[src/rtl/vx_dvg_stack.sv]
// vx_dvg_stack: per-warp IPDOM divergence stack with a registered valid/ready response.
// Define VX_DVG_STACK_PERF_EN to add the divergent-split and peak-sp counters.
module vx_dvg_stack #(
  parameter int NUM_WARPS   = 4,
  parameter int NUM_THREADS = 4,
  parameter int DEPTH       = 8,
  parameter int PC_WIDTH    = 32,
  localparam int SPW = $clog2(DEPTH + 1),
  localparam int WW  = $clog2(NUM_WARPS)
) (
  input  logic                   clk_i,
  input  logic                   reset_i,
  input  logic                   req_valid_i,
  output logic                   req_ready_o,
  input  logic [WW-1:0]          req_wid_i,
  input  logic [1:0]             req_op_i,
  input  logic [NUM_THREADS-1:0] req_tmask_i,
  input  logic [NUM_THREADS-1:0] req_then_tmask_i,
  input  logic [NUM_THREADS-1:0] req_else_tmask_i,
  input  logic [PC_WIDTH-1:0]    req_next_pc_i,
  input  logic [SPW-1:0]         req_join_sp_i,
  input  logic [WW-1:0]          peek_wid_i,
  output logic [SPW-1:0]         peek_sp_o,
  output logic                   rsp_valid_o,
  input  logic                   rsp_ready_i,
  output logic [WW-1:0]          rsp_wid_o,
  output logic [NUM_THREADS-1:0] rsp_tmask_o,
  output logic                   rsp_jump_o,
  output logic [PC_WIDTH-1:0]    rsp_pc_o,
  output logic [SPW-1:0]         rsp_sp_o,
  output logic                   err_ovf_o,
  output logic                   err_unf_o
`ifdef VX_DVG_STACK_PERF_EN
  ,
  output logic [31:0]            perf_dvg_splits_o,
  output logic [SPW-1:0]         perf_max_sp_o
`endif
);
  localparam int EW = NUM_THREADS + PC_WIDTH + 1;
  localparam int AW = $clog2(NUM_WARPS * DEPTH);
  localparam logic [1:0] OP_SPLIT = 2'd0, OP_JOIN = 2'd1, OP_CLEAR = 2'd2;

  logic [SPW-1:0]         sp_q [NUM_WARPS];
  logic [SPW-1:0]         sp_d [NUM_WARPS];
  logic [EW-1:0]          ent_q [NUM_WARPS*DEPTH];
  logic                   rsp_valid_q, rsp_jump_q, err_ovf_q, err_unf_q;
  logic [WW-1:0]          rsp_wid_q;
  logic [NUM_THREADS-1:0] rsp_tmask_q, tmask_d;
  logic [PC_WIDTH-1:0]    rsp_pc_q, pc_d;
  logic [SPW-1:0]         rsp_sp_q, sp_cur;
  logic                   acc, div, fits, is_split, is_join, push, pop, ovf, unf, jump_d;
  logic [AW-1:0]          wa, ra;
  logic [EW-1:0]          top;

  assign req_ready_o = !rsp_valid_q || rsp_ready_i;
  assign acc         = req_valid_i && req_ready_o;
  assign sp_cur      = sp_q[req_wid_i];
  assign div         = |req_then_tmask_i && |req_else_tmask_i;
  assign fits        = sp_cur <= SPW'(DEPTH - 2);
  assign is_split    = acc && req_op_i == OP_SPLIT;
  assign is_join     = acc && req_op_i == OP_JOIN && req_join_sp_i != sp_cur;
  assign push        = is_split && div && fits;
  assign ovf         = is_split && div && !fits;
  assign pop         = is_join && sp_cur != '0;
  assign unf         = is_join && sp_cur == '0;
  // wa is the first free slot of this warp's stack; ra is its top entry
  assign wa          = AW'(req_wid_i) * AW'(DEPTH) + AW'(sp_cur);
  assign ra          = wa - AW'(1);
  assign top         = ent_q[ra];
  assign tmask_d     = push ? req_then_tmask_i
                     : pop ? top[EW-1 -: NUM_THREADS]
                     : (is_split && !div) ? (|req_then_tmask_i ? req_then_tmask_i
                                          : |req_else_tmask_i ? req_else_tmask_i : req_tmask_i)
                     : req_tmask_i;
  assign jump_d      = pop && top[0];
  assign pc_d        = pop ? top[PC_WIDTH:1] : '0;

  always_comb begin
    sp_d            = sp_q;
    sp_d[req_wid_i] = push ? sp_cur + SPW'(2)
                    : pop ? sp_cur - SPW'(1)
                    : (acc && req_op_i == OP_CLEAR) ? '0 : sp_cur;
  end

  always_ff @(posedge clk_i or posedge reset_i) begin
    if (reset_i) begin
      sp_q        <= '{default: '0};
      rsp_valid_q <= 1'b0;
      rsp_wid_q   <= '0;
      rsp_tmask_q <= '0;
      rsp_jump_q  <= 1'b0;
      rsp_pc_q    <= '0;
      rsp_sp_q    <= '0;
      err_ovf_q   <= 1'b0;
      err_unf_q   <= 1'b0;
    end else begin
      sp_q      <= sp_d;
      err_ovf_q <= err_ovf_q | ovf;
      err_unf_q <= err_unf_q | unf;
      if (acc) begin
        rsp_valid_q <= 1'b1;
        rsp_wid_q   <= req_wid_i;
        rsp_tmask_q <= tmask_d;
        rsp_jump_q  <= jump_d;
        rsp_pc_q    <= pc_d;
        rsp_sp_q    <= sp_cur;
      end else if (rsp_ready_i) begin
        rsp_valid_q <= 1'b0;
      end
    end
  end

  // Entry storage is deliberately not reset; sp alone defines validity
  always_ff @(posedge clk_i) begin
    if (push) begin
      ent_q[wa]          <= {req_tmask_i, {PC_WIDTH{1'b0}}, 1'b0};
      ent_q[wa + AW'(1)] <= {req_else_tmask_i, req_next_pc_i, 1'b1};
    end
  end

  assign peek_sp_o   = sp_q[peek_wid_i];
  assign rsp_valid_o = rsp_valid_q;
  assign rsp_wid_o   = rsp_wid_q;
  assign rsp_tmask_o = rsp_tmask_q;
  assign rsp_jump_o  = rsp_jump_q;
  assign rsp_pc_o    = rsp_pc_q;
  assign rsp_sp_o    = rsp_sp_q;
  assign err_ovf_o   = err_ovf_q;
  assign err_unf_o   = err_unf_q;

`ifdef VX_DVG_STACK_PERF_EN
  logic [31:0]    perf_splits_q;
  logic [SPW-1:0] perf_max_q;
  always_ff @(posedge clk_i or posedge reset_i) begin
    if (reset_i) begin
      perf_splits_q <= '0;
      perf_max_q    <= '0;
    end else begin
      if (push && perf_splits_q != '1) perf_splits_q <= perf_splits_q + 32'd1;
      if (push && sp_d[req_wid_i] > perf_max_q) perf_max_q <= sp_d[req_wid_i];
    end
  end
  assign perf_dvg_splits_o = perf_splits_q;
  assign perf_max_sp_o     = perf_max_q;
`endif
endmodule

[config.mk]
export PLATFORM = asap7
export DESIGN_NAME = vx_dvg_stack
export DESIGN_NICKNAME = d
export VERILOG_FILES = /design/src/rtl/vx_dvg_stack.sv
export SDC_FILE = /design/constraint.sdc
export NUM_CORES = 2
export LEC_CHECK = 0
export ABC_AREA = 1
export ABC_CLOCK_PERIOD_IN_PS = 480
export BUFFER_PORTS_ARGS = -buffer_cell BUFx3_ASAP7_75t_R
export CAP_MARGIN = 20
export CELL_PAD_IN_SITES_DETAIL_PLACEMENT = 1
export CELL_PAD_IN_SITES_GLOBAL_PLACEMENT = 1
export CORE_ASPECT_RATIO = 1.2
export CORE_MARGIN = 0.5
export CORE_UTILIZATION = 45
export CORNER = TC
export CTS_CLUSTER_DIAMETER = 40
export DETAILED_ROUTE_END_ITERATION = 10
export HOLD_SLACK_MARGIN = 2.0
export PLACE_DENSITY_LB_ADDON = 0.2
export SLEW_MARGIN = 20
export SYNTH_ARGS = -nofsm -noshare
export SYNTH_HDL_FRONTEND = slang
export SYNTH_SLANG_ARGS = --single-unit
[constraint.sdc]
# times in ps, capacitances in fF
create_clock -name clk_i -period 480 [get_ports clk_i]
set_clock_uncertainty 15 [all_clocks]
set_input_delay 0 -clock clk_i [delete_from_list [all_inputs] [get_ports clk_i]]
set_output_delay 0 -clock clk_i [all_outputs]
set_load 5 [all_outputs]
---- Word-level counts from Yosys, hierarchy flattened ----
Memories as Yosys holds them, arrays and structs flattened.
Cells that the tools add are included.
W data, S select, Z words.
word-level totals
  bits in registers ....................... 62
  latch bits .............................. 0
  bits in writable memories ............... 1184
  bits in read-only memories .............. 0
  input port bits ......................... 58
  output and inout bits ................... 51
  logic and storage cells ................. 75
  memories ................................ 1
cells by class
  $add $sub $neg .......................... 5
  multipliers ............................. 0
  div/mod/pow operators ................... 0
  order comparisons ....................... 4
  equal/unequal tests ..................... 3
  shift-type cells ........................ 0
  mux-type cells .......................... 22
  bitwise logic cells ..................... 4
  reductions and logical operators ........ 24
memories
  memory  depth  bits a word  read ports  clocked after Yosys merged registers in  wr ports  line  text
  ent_q   32     37           1           0                                        2         45    logic [EW-1:0] ent_q [NUM_WARPS*DEPTH];
operator list
  operator               count
  $mux W4                13
  $mux W32               1
  $bmux W4 S2            2
  $bwmux W16             1
  $logic_and A1 B1 Y1    14
  $demux W4 S2           1
  $reduce_or A4 Y1       2
  $ge A3 B3 Y1 const B   2
  $not A2 Y3             2
  $add A5 B1 Y5 const B  1
  $add A5 B4 Y5          1
  $sub A5 B1 Y5 const B  1
  $add A4 B2 Y4 const B  1
  $le A4 B3 Y1 const B   1
  $logic_not A4 Y1       1
  $mux W1                4
  $ne A4 B4 Y1           1
  $reduce_bool A4 Y1     1
  $sub A4 B1 Y4 const B  1
  $logic_not A1 Y1       3
  $lt A3 B1 Y1 const B   1
  $eq A2 B1 Y1 const B   1
  $eq A2 B2 Y1 const B   1
  $logic_not A2 Y1       1
  other kinds (3)        4

---- Depth between registers and ports, before layout ----
  depth in word-level cells ............... 10
  mapped depth ............................ 17
  depth with buffers taken out ............ 15

---- Worst setup path before layout ----
Ideal clock, no wire load.
  kind .................................... reg-to-reg
  start ................................... register rsp_valid_q (netlist: rsp_valid_o)
  end ..................................... memory ent_q[19][22] (netlist name)
  data arrival time ....................... 413.2 ps
  data required time ...................... 445.2 ps
  path slack .............................. 32.1 ps
  cell stages (with the launch flop) ...... 14
  cells stage by stage .................... DFFASRHQNx1 > INVx1 > AO21x1 > BUFx2 > OR3x1 > OR3x1 > NOR2x2 > BUFx4f > AND3x1 > BUFx6f > INVx1 > BUFx3 > BUFx3 > OAI22x1
RTL lines
  what                      line  text
  start: declaration        46    logic rsp_valid_q, rsp_jump_q, err_ovf_q, err_unf_q;
  start signal: assignment  88    rsp_valid_q <= 1'b0;
  start signal: assignment  101   rsp_valid_q <= 1'b1;
  start signal: assignment  108   rsp_valid_q <= 1'b0;
  end: declaration          45

==> key figures <==
Synthesis
  • Syn Area/Cell: 0.147 sq um
  • Adder-Cell Fraction of Synth Area: 0%
  • Sequential fraction of the synthesis area: 44.6%
  • Cell count after synthesis: 5029
  • Synth cell types: 44
  • Synthesized flop and latch total: 1110
  • Largest family of logic cells by synthesized area: compound AO/OA/AOI/OAI gates
  • Simple-gate share of the synthesized area: 9.90%
  • XOR/XNOR Fraction of Synth Area: 0.217%
  • Ys async rst share: 5.59%
  • Dominant synthesized flop cell: DFFHQNx1
  • Compound-Gate Fraction of Synth Area: 37.2%
  • Mapped Area: 738 sq um
  • Ys Warns: 1

Worst setup path
  • CP Max Fanout: 9
  • Slowest stage delay, CP: 68 ps
  • Worst Path Buf+Inv: 3
  • WP data required: 548 ps
  • Crit path DAT: 541 ps
  • Critical Path, Cell by Cell: INVx1 -> AO21x2 -> OR3x1 -> OR3x1 -> NOR2x2 -> NAND2x2 -> INVx4 -> NAND2x1 -> INVx1 -> AO22x1
  • Slowest CP cell: INVx1
  • Crit end category: register
  • Top delay family on crit path: simple AND/OR/NAND/NOR gates
  • Critical Path Source Type: register
  • Setup CP Type: reg -> reg

Placed design
  • RePlAce Congestion: 0.605
  • Final HPWL DP: 16200 um
  • Port Buffers: 108
  • Cell count after placement: 5487
  • Placed Instance Area: 767 sq um

Timing
  • Worst-Margin Slew: 260 ps
  • Slew Viols, Final: 0
  • Slew margin rel.: 18.6%
  • # setup viols final: 0
  • Final hold vios: 0
  • RSZ-0062 raised after global routing: no
  • Tmin final: 473 ps
  • TNS Setup: 0 ps
  • Peak Freq: 2110 MHz
  • Crit share post-route: 98.6%

Die
  • Total core area: 1640 sq um
  • I/O pin cnt: 109
  • Chip Width: 38.0 um
  • Initial Util: 45.1%
  • Std cell rows: 164
  • Die Y: 45.4 um
  • Die area: 1720 sq um

Routing
  • WL/cell: 4.22 um
  • Final wirelength: 25100 um
  • M2 WL: 8990 um
  • Post-route ant nets: 0
  • M4 WL: 2580 um
  • Via/cell ratio: 9.46
  • Drt drc: 0
  • 1st-iter DRT viols: 1140
  • Via Count: 56.2k
  • M3 Routed Length: 12900 um
  • DRT Pass-1 Iters: 7

Min path
  • Hold Path Class: in -> reg

Layout
  • Final #Nets: 5540
  • Antenna cells: 0
  • Post-route cell area: 831 sq um
  • Share of cells above drive strength 1: 25.2%
  • Commonest non-fill, non-tap cell in the layout: DFFHQNx1
  • Most frequent cells in the layout: DFFHQNx1, OAI22x1, INVx1, BUFx3, AO21x1
  • P&R area growth vs syn: 12.6%
  • Non-Filler Instances: 5944

Clock network
  • Root Buffer: BUFx16f
  • Total CTS buffers: 59
  • Clk slew on worst S/H paths: 23 ps
  • Clock latency on the worst-skew pair: 102 ps
  • CTS tree: built
  • Sink Count: 1110
  • Worst-case clock buffer depth: 3
  • H-tree depth: 2

Global routing
  • Global-route wire length before repair: 34500 um
  • GR Overflow Total: 0
  • Pin count of the biggest net entering global routing: 63
  • Number of global-route vias before repair: 48.7k
  • Global-route usage over all layers: 17.0%

Power
  • Maximum VDD drop: 0.00600 V
  • P per Cell Area: 11700 nW/um^2
  • Leakage power: 0.778 uW

Run
  • Max Cap Violations: 0

Outcome
  • Status: completed
-- sequential cells by signal, summed over array words and instances (netlist names) --
signal,count
sp_q,16
rsp_tmask_o,4
rsp_wid_o,2
err_ovf_o,1
rsp_pc_o,32
err_unf_o,1
ent_q,1048
rsp_valid_o,1
rsp_sp_o,4
rsp_jump_o,1
-- what timing repair did --
item,CTS,global route
hold buffers,319,4
setup buffers,0,14
hold endpoints to repair,841,9
setup endpoints to repair,0,241
-- cell type report --
type | instances | area [sq um]
fillers | 9937 | 804
multi-input cells | 2967 | 350
flip-flops and latches | 1110 | 329
repair buffers | 842 | 80.7
clock buffers | 94 | 34.3
inverters | 440 | 20.1
well taps | 411 | 12.0
clock inverters | 18 | 2.81
tie cells | 62 | 2.71
-- kinds of logic (layout without fill, tap and decap cells) --
kind of cell,after synthesis,after routing
xor gates and xnor gates,10,10
AOI/OAI and AO/OA,2170,2170
and+or+nand+nor,787,787
DFF,1110,1110
buffers and inverters,951,1394
other,1,62
-- tightest hold or removal path: cells and delay by family --
| family | cells | cell delay [ps] |
|---|---|---|
| compound gates | 1 | 30 |
| buf+inv | 6 | 112 |
-- power by group --
part / internal (uW) / switching, uW
registers: 3830 / 489
clock network: 1620 / 1050
logic: 1190 / 1520
total: 6640 / 3060
-- synth_stat cells (2+ instances only) --
library cell	n	area (sq um)
BUFx6f	10	1.46
OA22x2	163	23.8
INVx3	8	0.583
NAND2x1	227	19.9
NOR2x2	11	1.60
BUFx2	396	28.9
BUFx4	3	0.306
NAND2x2	21	3.06
AO32x1	80	9.33
AO21x1	344	30.1
AND3x1	51	4.46
AOI211x1	15	2.62
AO22x1	92	12.1
AND4x1	11	1.12
AOI21x1	123	14.3
NAND3x1	22	3.53
NOR3x1	8	1.28
BUFx4f	16	1.87
OA211x2	8	0.933
XOR2x2	10	1.60
INVx4	3	0.262
INVx1	417	18.2
OA21x2	154	15.7
OAI21x1	285	33.2
INVx2	11	0.642
AND2x2	22	1.92
OAI22x1	767	112
DFFASRHQNx1	62	23.5
OR3x1	109	9.54
BUFx3	83	7.26
AOI22x1	133	19.4
NOR2x1	303	26.5
DFFHQNx1	1048	306
AO221x1	2	0.292
AOI221x1	2	0.408
-- per-layer routing --
metal	part of all wire [%]	track usage, %	vias up
M4	10	3.04	388
M2	36	39.5	33200
M3	52	37.1	3873
M5	2.2	2.55	2
M6	0	0.0256	2
M1	-	-	18800
M7	0.016	0.0321	-
-- path summary, 6_finish.rpt --
path / start / end / slack [ps] / cells after the start
max in group asynchronous: reset_i / rsp_pc_o[27] / 349 / 10
max: rsp_valid_o / ent_q[27][29] / 7 / 10
min in group asynchronous: reset_i / rsp_valid_o / 27 / 10
min: req_next_pc_i[0] / ent_q[31][1] / 13 / 7
min reg2reg: ent_q[28][29] / ent_q[28][29] / 36 / 1
max reg2reg: rsp_valid_o / ent_q[27][29] / 7 / 10
-- stage by stage --
| stage | hold slack (ps) | util, % | worst slack, ps | total power [uW] |
|---|---|---|---|---|
| after floorplan | -9.57 | - | 32.1 | 6460 |
| after global placement | 7.93 | 46.9 | 17.2 | 7000 |
| after detailed placement | 7.91 | 46.9 | 11.9 | 7020 |
| after CTS | 2.01 | 50.6 | 3.17 | 9650 |
| after global routing | 3.70 | 50.8 | 0.137 | 9890 |
| final | 12.8 | 50.8 | 6.92 | 9700 |
Power figures use the tool's default switching activity.
